### src/rtl/ahb_arb_pkg.sv
// Shared encodings, FSM state type and burst-length helper for the AHB-Lite bus arbiter.
package ahb_arb_pkg;

    localparam logic [1:0] HtransIdle   = 2'b00;
    localparam logic [1:0] HtransBusy   = 2'b01;
    localparam logic [1:0] HtransNonseq = 2'b10;
    localparam logic [1:0] HtransSeq    = 2'b11;

    localparam logic [2:0] HburstSingle = 3'b000;
    localparam logic [2:0] HburstIncr   = 3'b001;
    localparam logic [2:0] HburstWrap4  = 3'b010;
    localparam logic [2:0] HburstIncr4  = 3'b011;
    localparam logic [2:0] HburstWrap8  = 3'b100;
    localparam logic [2:0] HburstIncr8  = 3'b101;
    localparam logic [2:0] HburstWrap16 = 3'b110;
    localparam logic [2:0] HburstIncr16 = 3'b111;

    localparam logic [1:0] HrespOkay  = 2'b00;
    localparam logic [1:0] HrespError = 2'b01;

    typedef enum logic [1:0] {
        StPark,
        StOwn,
        StBurst,
        StLock
    } arb_state_e;

    // Remaining beats after the NONSEQ beat of a fixed-length burst; 0 for SINGLE/INCR.
    function automatic logic [3:0] burst_beats(input logic [2:0] hburst);
        logic [3:0] beats;
        case (hburst)
            HburstWrap4, HburstIncr4:   beats = 4'd3;
            HburstWrap8, HburstIncr8:   beats = 4'd7;
            HburstWrap16, HburstIncr16: beats = 4'd15;
            default:                    beats = 4'd0;
        endcase
        return beats;
    endfunction

endpackage

### src/rtl/ahb_rr_picker.sv
// Combinational round-robin search: first requester after ptr_i, wrapping; ptr_i itself is last.
module ahb_rr_picker #(
    parameter int unsigned NUM_MASTERS = 2,
    parameter int unsigned MID_W       = 2
) (
    input  logic [NUM_MASTERS-1:0] req_i,
    input  logic [MID_W-1:0]       ptr_i,
    output logic                   found_o,
    output logic [MID_W-1:0]       winner_o
);

    always_comb begin
        found_o  = 1'b0;
        winner_o = '0;
        for (int unsigned i = 1; i <= NUM_MASTERS; i++) begin
            for (int unsigned j = 0; j < NUM_MASTERS; j++) begin
                if (!found_o && req_i[j] && (j == (32'(ptr_i) + i) % NUM_MASTERS)) begin
                    found_o  = 1'b1;
                    winner_o = MID_W'(j);
                end
            end
        end
    end

endmodule

### src/rtl/ahb_bus_arbiter.sv
// Burst- and lock-aware round-robin AHB-Lite arbiter driving address/data-phase owner selects.
// Optional AHB_ARB_ERR_ABORT_EN: an ERROR response aborts the burst/lock and forces arbitration.
module ahb_bus_arbiter
    import ahb_arb_pkg::*;
#(
    parameter int unsigned NUM_MASTERS    = 2,
    parameter int unsigned MID_W          = 2,
    parameter int unsigned DEFAULT_MASTER = 0
) (
    input  logic                   HCLK,
    input  logic                   HRESET,
    input  logic [NUM_MASTERS-1:0] HBUSREQ,
    input  logic [NUM_MASTERS-1:0] HLOCK,
    input  logic [1:0]             HTRANS,
    input  logic [2:0]             HBURST,
    input  logic                   HREADY,
    input  logic [1:0]             HRESP,
    output logic [NUM_MASTERS-1:0] HGRANT,
    output logic [MID_W-1:0]       HMASTER,
    output logic [MID_W-1:0]       HMASTER_D,
    output logic                   HMASTLOCK
);

    localparam logic [MID_W-1:0] DefIdx = MID_W'(DEFAULT_MASTER);

    arb_state_e       state_q, state_d;
    logic [MID_W-1:0] owner_q, owner_d;
    logic [MID_W-1:0] hmaster_q, hmaster_d;
    logic [MID_W-1:0] hmaster_dp_q, hmaster_dp_d;
    logic             mastlock_q, mastlock_d;
    logic             lock_tail_q, lock_tail_d;
    logic [3:0]       beat_cnt_q, beat_cnt_d;
    logic [MID_W-1:0] rr_ptr_q, rr_ptr_d;
    logic             err_pend_q, err_pend_d;

    logic [NUM_MASTERS-1:0] owner_oh, winner_oh;
    logic                   owner_req, owner_lock, others_req;
    logic                   trans_idle, in_incr, start_fixed, handover_pend;
    logic                   err_first, arb_ok;
    logic                   rr_found;
    logic [MID_W-1:0]       rr_winner;

    ahb_rr_picker #(
        .NUM_MASTERS (NUM_MASTERS),
        .MID_W       (MID_W)
    ) u_picker (
        .req_i    (HBUSREQ),
        .ptr_i    (rr_ptr_q),
        .found_o  (rr_found),
        .winner_o (rr_winner)
    );

`ifdef AHB_ARB_ERR_ABORT_EN
    assign err_first = (HRESP == HrespError) && !HREADY;
`else
    logic unused_resp;
    assign unused_resp = ^HRESP;
    assign err_first   = 1'b0;
`endif

    assign owner_oh      = NUM_MASTERS'(1) << owner_q;
    assign winner_oh     = NUM_MASTERS'(1) << rr_winner;
    assign owner_req     = |(HBUSREQ & owner_oh);
    assign owner_lock    = |(HLOCK & owner_oh);
    assign others_req    = |(HBUSREQ & ~owner_oh);
    assign trans_idle    = (HTRANS == HtransIdle);
    assign in_incr       = (HBURST == HburstIncr) && !trans_idle;
    assign start_fixed   = (HTRANS == HtransNonseq) && (burst_beats(HBURST) != 4'd0);
    // New grant has not reached the address phase yet; re-arbitrating now would ping-pong.
    assign handover_pend = (hmaster_q != owner_q);

    assign arb_ok = HREADY && (err_pend_q ||
                    (!handover_pend && (beat_cnt_q == 4'd0 || trans_idle) && !start_fixed &&
                     !owner_lock && !mastlock_q && !lock_tail_q &&
                     (!owner_req || trans_idle || (in_incr && others_req))));

    always_comb begin
        state_d      = state_q;
        owner_d      = owner_q;
        hmaster_d    = hmaster_q;
        hmaster_dp_d = hmaster_dp_q;
        mastlock_d   = mastlock_q;
        lock_tail_d  = lock_tail_q;
        beat_cnt_d   = beat_cnt_q;
        rr_ptr_d     = rr_ptr_q;
        err_pend_d   = err_pend_q;

        if (HREADY) begin
            hmaster_d    = owner_q;
            hmaster_dp_d = hmaster_q;
            mastlock_d   = owner_lock;
            lock_tail_d  = mastlock_q;
            err_pend_d   = 1'b0;
            if (HTRANS == HtransNonseq) begin
                beat_cnt_d = burst_beats(HBURST);
            end else if (HTRANS == HtransSeq && beat_cnt_q != 4'd0) begin
                beat_cnt_d = beat_cnt_q - 4'd1;
            end else if (trans_idle) begin
                beat_cnt_d = 4'd0;
            end

            case (state_q)
                StLock: begin
                    if (!owner_lock) state_d = (beat_cnt_d != 4'd0) ? StBurst : StOwn;
                end
                default: begin
                    if (beat_cnt_d != 4'd0)     state_d = StBurst;
                    else if (state_q == StBurst) state_d = StOwn;
                end
            endcase
        end

        if (arb_ok) begin
            if (rr_found) begin
                owner_d  = rr_winner;
                rr_ptr_d = rr_winner;
                state_d  = |(HLOCK & winner_oh) ? StLock : StOwn;
            end else begin
                owner_d = DefIdx;
                state_d = StPark;
            end
        end

        if (err_first) begin
            beat_cnt_d = 4'd0;
            err_pend_d = 1'b1;
            if (state_q == StLock || state_q == StBurst) state_d = StOwn;
        end
    end

    always_ff @(posedge HCLK) begin
        if (HRESET) begin
            state_q      <= StPark;
            owner_q      <= DefIdx;
            hmaster_q    <= DefIdx;
            hmaster_dp_q <= DefIdx;
            mastlock_q   <= 1'b0;
            lock_tail_q  <= 1'b0;
            beat_cnt_q   <= 4'd0;
            rr_ptr_q     <= DefIdx;
            err_pend_q   <= 1'b0;
        end else begin
            state_q      <= state_d;
            owner_q      <= owner_d;
            hmaster_q    <= hmaster_d;
            hmaster_dp_q <= hmaster_dp_d;
            mastlock_q   <= mastlock_d;
            lock_tail_q  <= lock_tail_d;
            beat_cnt_q   <= beat_cnt_d;
            rr_ptr_q     <= rr_ptr_d;
            err_pend_q   <= err_pend_d;
        end
    end

    assign HGRANT    = owner_oh;
    assign HMASTER   = hmaster_q;
    assign HMASTER_D = hmaster_dp_q;
    assign HMASTLOCK = mastlock_q;

endmodule
### config.mk
export PLATFORM = ihp-sg13g2
export DESIGN_NAME = ahb_bus_arbiter
export DESIGN_NICKNAME = d
export VERILOG_FILES = /design/src/rtl/ahb_arb_pkg.sv /design/src/rtl/ahb_rr_picker.sv /design/src/rtl/ahb_bus_arbiter.sv
export SDC_FILE = /design/constraint.sdc
export NUM_CORES = 1
export LEC_CHECK = 0
export BUFFER_PORTS_ARGS = -buffer_cell sg13g2_buf_4
export CAP_MARGIN = 20
export CORE_AREA = 18 18 81 84
export DETAILED_ROUTE_END_ITERATION = 10
export DIE_AREA = 0 0 99 102
export PLACE_DENSITY = 0.63
export SLEW_MARGIN = 40
export SYNTH_ARGS = -nofsm -noshare
export SYNTH_HDL_FRONTEND = slang
export SYNTH_SLANG_ARGS = --single-unit
### constraint.sdc
create_clock -name HCLK -period 2.93 [get_ports HCLK]
set_input_delay 0.7325 -clock HCLK [delete_from_list [all_inputs] [get_ports HCLK]]
set_output_delay 0.7325 -clock HCLK [all_outputs]
set_load 0.02 [all_outputs]
==> results of run 1 <==
## worst min-delay path, stage by stage (launching register included)
cell and delay, ps:
dfrbpq_1 190, nand2_1 30, a21oi_1 60
## final cells by class
class	count	area share [%]
Clock buffer	3	1.807
Inverter	7	2.530
Multi-Input combinational cell	65	40.96
Sequential cell	10	32.53
Tie cell	12	5.783
Timing Repair Buffer	18	16.39
## per-stage QoR
step	hold slack, ps	util (%)	setup slack, ps	power [mW]	instances
2_1_floorplan	269.9	-	1502	0.2186	97
3_3_place_gp	291.3	36.88	1349	0.2367	112
3_5_place_dp	298.0	36.88	1346	0.2373	112
4_1_cts	314.6	37.56	1507	0.2841	115
5_1_grt	339.9	37.56	1429	0.2963	115
6_report	311.3	37.56	1508	0.2816	115
## per-layer routing
metal	up-vias	GRT usage (%)
Metal4	0	0
Metal1	354	-
Metal2	270	8.275
Metal3	12	5.500
Metal5	-	0
## cells in the final DEF, fill, tap and decap left out
cell type  instances
nor2_2             2
or2_1              2
nor3_1             3
a22oi_1            2
and2_1             2
tiehi             10
nand3b_1           1
o21ai_1            9
buf_1              2
buf_4             16
tielo              2
nand2b_1           2
nand4_1            1
dfrbpq_1          10
a21oi_1           12
nor2_1             6
nand3_1            6
and3_1             1
nand2_1           10
nor4_2             2
buf_2              3
xor2_1             1
a221oi_1           1
nor2b_1            1
a21o_1             1
inv_1              7
## worst min path at each step
stage / startpoint / depth (start not counted) / end / slack [ps]
2_1_floorplan: lock_tail_q / 2 / lock_tail_q / 270
4_1_cts: lock_tail_q / 2 / lock_tail_q / 310
5_1_grt: lock_tail_q / 2 / lock_tail_q / 340
3_3_place_gp: lock_tail_q / 2 / lock_tail_q / 290
6_report: lock_tail_q / 2 / lock_tail_q / 310
3_5_place_dp: lock_tail_q / 2 / lock_tail_q / 300
## cells by family after synthesis
logic type | after synthesis
AOI/OAI and AO/OA | 25
xor gates and xnor gates | 1
buffers and inverters | 10
DFF | 10
other | 2
and+or+nand+nor | 39
## state kept, by name, indices dropped and copies added (netlist names)
name         flops
beat_cnt_q       4
HMASTER          1
HMASTER_D        1
HMASTLOCK        1
lock_tail_q      1
owner_q          1
rr_ptr_q         1
## power by group through the flow
stage                     registers, mW  logic [mW]  clock network, mW
final                             0.193      0.0412             0.0472
after global routing              0.193      0.0468             0.0564
after CTS                         0.193      0.0412             0.0499
after detailed placement          0.196      0.0410                  0
after global placement            0.196      0.0405                  0
after floorplan                   0.196      0.0222                  0
==> flow_summary.ini, run 1 <==
[global_route]
grt_max_degree = 9
antenna_found_initial = 0
gr-total-overflow = 0
grt_first_pass_wirelength_mm = 3.772
grt_usage_pct = 3.379
first_global_vias = 643

[setup_path]
setup.worst_path.start_class = input port
ff2ff_setup_slack_ps = 1850
crit_family = simple AND/OR/NAND/NOR gates
cp-end-kind = flop
cp.depth = 6
critPathKind = input port to flop
reg2reg_to = rr_ptr_q[0]
crit_buf_inv = 1
worstSetupStartpoint = HBURST[1]
required_ps = 2970
crit_fanout = 4
slowest_delay_ps = 250
worstPathArrival_ps = 1460
rr_worst_depth = 5
crit_chain = buf_4 -> nor2_2 -> nand3_1 -> a221oi_1 -> and3_1 -> o21ai_1
critical-path-slowest-cell = a221oi_1
endpoint = rr_ptr_q[0]
worstReg2RegStart = owner_q[0]

[route]
wl_metal2_mm = 1.175
drc_errors = 0
vias = 636
antenna_left = 0
wl_metal3_um = 969
drt-initial-drc-count = 75
drt-pass1-iter-count = 4
top_layer = Metal4
wirelength_mm = 2.176
wl_per_cell_um = 18.92
dr_wl_metal4_um = 31
avgViaCountPerCell = 5.530

[power_and_ir_drop]
p_clk_share_pct = 16.8
intPower_uw = 228.9
leakage_nw = 157.8
switching_power_uw = 52.61
p_seq_share_pct = 68.6
power_frac_comb_pct = 14.6
swShare_pct = 18.68
power_density_nw_per_um2 = 187.0
ir_drop_mv = 2.222

[sta]
finClkSkew_ps = 3.165
tightest_slew_ps = 243.5
fanout_violations = 0
timing.final.crit_share_pct = 48.54
rsz0062_at_grt = no
setup_violations = 0
maxSlewViolCount = 0
finalHoldViolations = 0
final.min_clock_period_ps = 1422
slew_headroom_pct = 90.29
fin_setup_tns_ps = 0
timing.fmax_mhz = 703.1

[synth]
synth_most_common_cell = a21oi_1
yosys-mux-area-fraction_pct = 0
yosys-top-cells-count = 12 x a21oi_1, 10 x dfrbpq_1, 10 x nand2_1, 9 x o21ai_1, 7 x inv_1
yosysSeqAreaShare_pct = 41.48
syn-cell-area_um2 = 1181
synth.top_cell.area_share_pct = 41.48
synth_comb_area_leader = simple AND/OR/NAND/NOR gates
syn_inst = 87
yosys-top-cells-area = dfrbpq_1 41%, a21oi_1 9.2%, o21ai_1 6.9%, nand2_1 6.1%, nand3_1 4.6%
syn_area_per_cell_um2 = 13.58
synth-xor-area-share_pct = 1.229
synth-compound-area-share_pct = 20.27
ys_seq_elements = 10
yosysUniqueCellTypes = 24
synth-simple-area-share_pct = 30.72
synthFlopType = dfrbpq_1
synth_warnings = 1
yosysTopAreaCell = dfrbpq_1

[floorplanning]
fp.dieW_um = 99
die-area_um2 = 10100
num_io_pins = 21
core_um2 = 4010
start_util_pct = 29.46
n_tap_cell = 0
die_h_um = 102
core.rowCount = 17

[place]
place.detailed.hpwl_mm = 1.821
port_buffers = 16
gp_congestion = 0.4841
dpl_cell_area_um2 = 1479

[cts]
cts_sinks = 10
cts_setup_buffers = 0
clk_pin_slew_worst_paths_ps = 50
cts_buffer_depth = 2
cts_tree = done
cts-root-buf = buf_2
insertion_delay_ps = 150
postCtsHoldBufs = 0
htreeDepth = 1
cts_buffers = 3
cts-resized-gates = 0

[cells_and_area]
drive_above_1_share_pct = 20.00
seqCellArea_um2 = 489.9
area_delta_synth_final_pct = 27.50
fillers = 285
diodes = 0
design_area_um2 = 1506
final_nets = 131
multi_input_area_um2 = 616.9

[run_status]
status = finished clean

[job]
max_cap_violations = 0

[worst_hold_path]
hold_path.class = flop to flop
Power figures use the tool's default switching activity.
==> inputs of run 2 (changes only) <==
PLACE_DENSITY = 0.65   (was 0.63)
clock period = 1.3 ns   (was 2.93 ns; I/O delays follow)
==> run 2 against run 1 <==
  * Count of clock-buffer cells in the layout unchanged
  * Combinational power is 130% higher
  * Sequential share of layout area unchanged
  * Clock power grew 130%
  * Register-to-register slack worse by 1700 ps
  * Cell count is the same
  * Routed wire length up 5.7%
  * Via count down 0.47%
  * Sequential power increased by 130%
  * Global-route usage is essentially flat
  * Cell area unchanged
  * Critical path type is now flop to flop
  * Critical endpoint is now owner_q[0]
  * Highest routed layer unchanged
  * First-iteration DRC count shrank 36%
==> flow_summary.ini, run 2 (synthesis results as in run 1) <==
[cells_and_area]
area_delta_synth_final_pct = 27.50
final_common_cell = buf_4
layout_common_cells = 16 x buf_4, 12 x a21oi_1, 10 x dfrbpq_1, 10 x tiehi, 10 x nand2_1
final_nets = 131
largest_register = beat_cnt_q
largest_register_ffs = 4
drive_above_1_share_pct = 20.00
design_area_um2 = 1506
fillers = 276
diodes = 0

[setup_path]
cp-end-kind = flop
crit_fanout = 7
critPathKind = flop to flop
worstPathArrival_ps = 1160
cp.depth = 5
required_ps = 1340
setup.worst_path.start_class = flop
crit_buf_inv = 0
rr_worst_depth = 5
slowest_delay_ps = 270
crit_chain = nand2b_1 -> nand3_1 -> nor4_2 -> nand3_1 -> a21oi_1
crit_path_frequent_cell = nand3_1
crit_family = simple AND/OR/NAND/NOR gates
critical-path-slowest-cell = dfrbpq_1

[route]
drt-pass1-iter-count = 4
drt-initial-drc-count = 48
top_layer = Metal4
drc_errors = 0
avgViaCountPerCell = 5.504
vias = 633
wirelength_mm = 2.299
dr_wl_metal4_um = 6
antenna_left = 0
wl_metal2_mm = 1.300
wl_metal3_um = 992
wl_per_cell_um = 19.99

[power_and_ir_drop]
power_density_nw_per_um2 = 424.9
leakage_nw = 160.2
ir_drop_mv = 4.015

[worst_hold_path]
min_path_cells = 2
hold_path.class = input port to flop

[sta]
tightest_slew_ps = 253.5
maxSlewViolCount = 0
fanout_violations = 0
finalHoldViolations = 0
rsz0062_at_grt = no
fin_setup_tns_ps = 0
setup_violations = 0
final.min_clock_period_ps = 1120
finClkSkew_ps = 2.469
slew_headroom_pct = 89.89
timing.final.crit_share_pct = 86.13
timing.fmax_mhz = 893.1

[global_route]
antenna_found_initial = 0
grt_usage_pct = 3.338
grt_max_degree = 9
grt_first_pass_wirelength_mm = 3.715
gr-total-overflow = 0
first_global_vias = 632

[run_status]
status = finished clean

[floorplanning]
start_util_pct = 29.46
die_h_um = 102
fp.dieW_um = 99
die-area_um2 = 10100
n_tap_cell = 0
core_um2 = 4010
core.rowCount = 17
num_io_pins = 21

[cts]
clk_pin_slew_worst_paths_ps = 60
cts_setup_buffers = 0
cts_buffers = 3
cts_sinks = 10
cts-root-buf = buf_2
cts_tree = done
htreeDepth = 1
cts_buffer_depth = 2
cts-resized-gates = 0
insertion_delay_ps = 160
postCtsHoldBufs = 0

[place]
dpl_cell_area_um2 = 1479
place.detailed.hpwl_mm = 1.886
port_buffers = 16
gp_congestion = 0.5132

[job]
max_cap_violations = 0
## run 2: area by class of cell
cell class	count	area [um^2]	share of cell area (%)
multi-input combinational	65	616.9	40.96
sequential	10	489.9	32.53
timing repair buffer	18	246.8	16.39
tie	12	87.09	5.783
inverter	7	38.10	2.530
clock buffer	3	27.22	1.807
## run 2: per-stage QoR
stage | worst slack (ps) | cells | total power [mW] | util, % | hold slack (ps)
after floorplan | 279.9 | 97 | 0.4927 | - | 269.9
after global placement | 127.8 | 112 | 0.5333 | 36.88 | 290.0
after detailed placement | 96.68 | 112 | 0.5357 | 36.88 | 293.2
after CTS | 176.3 | 115 | 0.6444 | 37.56 | 300.7
after global routing | 91.66 | 115 | 0.6644 | 37.56 | 306.2
final | 180.3 | 115 | 0.6399 | 37.56 | 300.3
## run 2: report_power, final
part | switching, mW | internal [mW] | total (mW)
Combinational | 0.0518 | 0.0424 | 0.0943
Sequential | 0.00801 | 0.427 | 0.435
Clock | 0.0641 | 0.0460 | 0.110
## run 2: final timing paths
check	start	end	slack, ps
min	HRESET	owner_q[0]	300
max reg2reg	owner_q[0]	owner_q[0]	180
min reg2reg	lock_tail_q	lock_tail_q	310
max	owner_q[0]	owner_q[0]	180
## run 2: per-layer routing
| layer | vias up | GRT usage (%) |
|---|---|---|
| Metal1 | 352 | - |
| Metal2 | 279 | 8.087 |
| Metal3 | 2 | 5.500 |
| Metal4 | 0 | 0 |
| Metal5 | - | 0 |
==> inputs of run 3 (changes only) <==
ABC_AREA = 1   (was not set)
==> run 3 against run 2 <==
  * Cell area increased by 0.96%
  * Global-route usage decreased by 0.24 points
  * Die area unchanged
  * Utilization increased by 0.36 points
  * Sequential power increased by 2%
  * Via count decreased by 10%
  * Combinational power increased by 11%
  * Synthesized cell count increased by 6.9%
  * Clock skew increased by 4.4 ps
  * Cell count increased by 4.3%
==> flow_summary.ini, run 3 <==
[route]
avgViaCountPerCell = 4.742
wirelength_mm = 2.109
vias = 569
wl_per_cell_um = 17.58
drt-initial-drc-count = 30
antenna_left = 0
drt-pass1-iter-count = 4
drc_errors = 0

[sta]
finalHoldViolations = 0
slew_headroom_pct = 90.70
timing.final.crit_share_pct = 76.98
final.min_clock_period_ps = 1001
fanout_violations = 0
finClkSkew_ps = 6.883
tightest_slew_ps = 233.3
fin_setup_tns_ps = 0
setup_violations = 0
timing.fmax_mhz = 999.3
rsz0062_at_grt = no
maxSlewViolCount = 0
post-route-worst-setup-slack_ps = 299.3

[setup_path]
cp-end-kind = flop
worstPathArrival_ps = 1040
crit_fanout = 7
slowest_delay_ps = 230
required_ps = 1340
critical-path-slowest-cell = dfrbpq_1
critPathKind = flop to flop
setup.worst_path.start_class = flop
crit_family = simple AND/OR/NAND/NOR gates
crit_buf_inv = 0
crit_chain = nor2_2 -> nand2b_2 -> o21ai_1 -> a21oi_2 -> nand2_1 -> nor2b_1

[place]
gp_congestion = 0.4781
place.detailed.hpwl_mm = 1.800
place_ws_ps = 182.2
port_buffers = 16

[synth]
synthFlopType = dfrbpq_1
yosysUniqueCellTypes = 23
syn_inst = 93
synth_warnings = 1
syn-cell-area_um2 = 1203
synth.top_cell.area_share_pct = 40.72
yosysTopAreaCell = dfrbpq_1
yosys-top-cells-count = 18 x nand2_1, 12 x inv_1, 10 x dfrbpq_1, 9 x o21ai_1
yosys-top-cells-area = dfrbpq_1 41%, nand2_1 11%, o21ai_1 6.8%, inv_1 5.4%, a21oi_1 5.3%
synth_most_common_cell = nand2_1
syn_area_per_cell_um2 = 12.93
ys_seq_elements = 10
yosysSeqAreaShare_pct = 40.72

[cts]
cts_setup_buffers = 0
htreeDepth = 1
cts-resized-gates = 0
cts_buffers = 3
postCtsHoldBufs = 0
cts_buffer_depth = 2
cts_tree = done
insertion_delay_ps = 160
cts_sinks = 10
clk_pin_slew_worst_paths_ps = 60
cts-root-buf = buf_2

[cells_and_area]
final_common_cell = nand2_1
diodes = 0
area_delta_synth_final_pct = 26.40
final_nets = 136
largest_register_ffs = 4
layout_common_cells = 18 x nand2_1, 16 x buf_4, 12 x inv_1, 10 x dfrbpq_1, 10 x tiehi
drive_above_1_share_pct = 24.17
largest_register = beat_cnt_q

[job]
max_cap_violations = 0

[global_route]
grt_usage_pct = 3.098
gr-total-overflow = 0
first_global_vias = 594
antenna_found_initial = 0
grt_max_degree = 8
grt_first_pass_wirelength_mm = 3.470

[floorplanning]
die-area_um2 = 10100
start_util_pct = 30.00
n_tap_cell = 0
core.rowCount = 17
fp.dieW_um = 99
num_io_pins = 21
die_h_um = 102
core_um2 = 4010

[run_status]
status = finished clean

[power_and_ir_drop]
ir_drop_mv = 2.757
leakage_nw = 160.5
power_density_nw_per_um2 = 432.7

[worst_hold_path]
hold_path.class = input port to flop
==> run 3: changes by cell type after synthesis, moves of 2 or more <==
cell	delta
nand2_1	+8
a21oi_1	-5
inv_1	+5
nor2b_1	+5
nand3_1	-3
a21oi_2	+2
a22oi_1	-2
and2_1	-2
nor3_2	+2
nor4_2	-2
or2_1	-2
xnor2_1	+2
==> run 3: worst reg2reg max path: stages (launching register included) <==
cell      delay, ps
dfrbpq_1        230
nor2_2          100
nand2b_2         70
o21ai_1         140
a21oi_2         160
nand2_1          60
nor2b_1         110
==> run 3: kinds of logic after synthesis <==
group | synth area share, %
AND/OR/NAND/NOR | 31.83
AO/OA/AOI/OAI | 14.48
buffers and inverters | 8.145
flip-flops | 40.72
XOR/XNOR | 3.620
other | 1.207
==> run 3: report_power, final <==
part | switching, mW | total, mW | internal, mW
logic | 0.0554 | 0.105 | 0.0495
clock network | 0.0649 | 0.111 | 0.0460
registers | 0.00960 | 0.442 | 0.432
total | 0.130 | 0.658 | 0.528
==> run 3: metrics by stage <==
step	cell area, um^2	hold WS, ps	utilization [%]	cells	power [mW]
final	1520	291.3	37.92	120	0.6579
after global routing	1520	276.0	37.92	120	0.6894
after CTS	1520	291.6	37.92	120	0.6635
after detailed placement	1493	292.4	37.24	117	0.5544
after global placement	1493	278.5	37.24	117	0.5509
after floorplan	1276	266.3	-	103	0.5115
==> run 3: final timing paths <==
kind                            depth (start not counted)  slack (ps)     startpoint       endpoint
worst max-delay path                                    6         300  beat_cnt_q[0]  beat_cnt_q[1]
worst min-delay path                                    2         290         HRESET  beat_cnt_q[3]
worst max register to register                          6         300  beat_cnt_q[0]  beat_cnt_q[1]
worst min register to register                          2         300    lock_tail_q    lock_tail_q
==> run 3: final cells by class <==
type / instances / area, um^2
Tie cell: 12 / 87.09
Multi-Input combinational cell: 65 / 600.6
Timing Repair Buffer: 16 / 232.2
Inverter: 14 / 83.46
Sequential cell: 10 / 489.9
Clock buffer: 3 / 27.22
Fill cell: 274 / 2489
==> run 3: metal layers <==
metal / part of all wire [%] / vias up / wire length (um) / GRT usage (%)
Metal5: 0 / - / 0 / 0
Metal4: 0.38 / 0 / 8 / 0
Metal3: 37 / 2 / 790 / 4.274
Metal2: 62 / 224 / 1311 / 8.557
Metal1: - / 343 / - / -
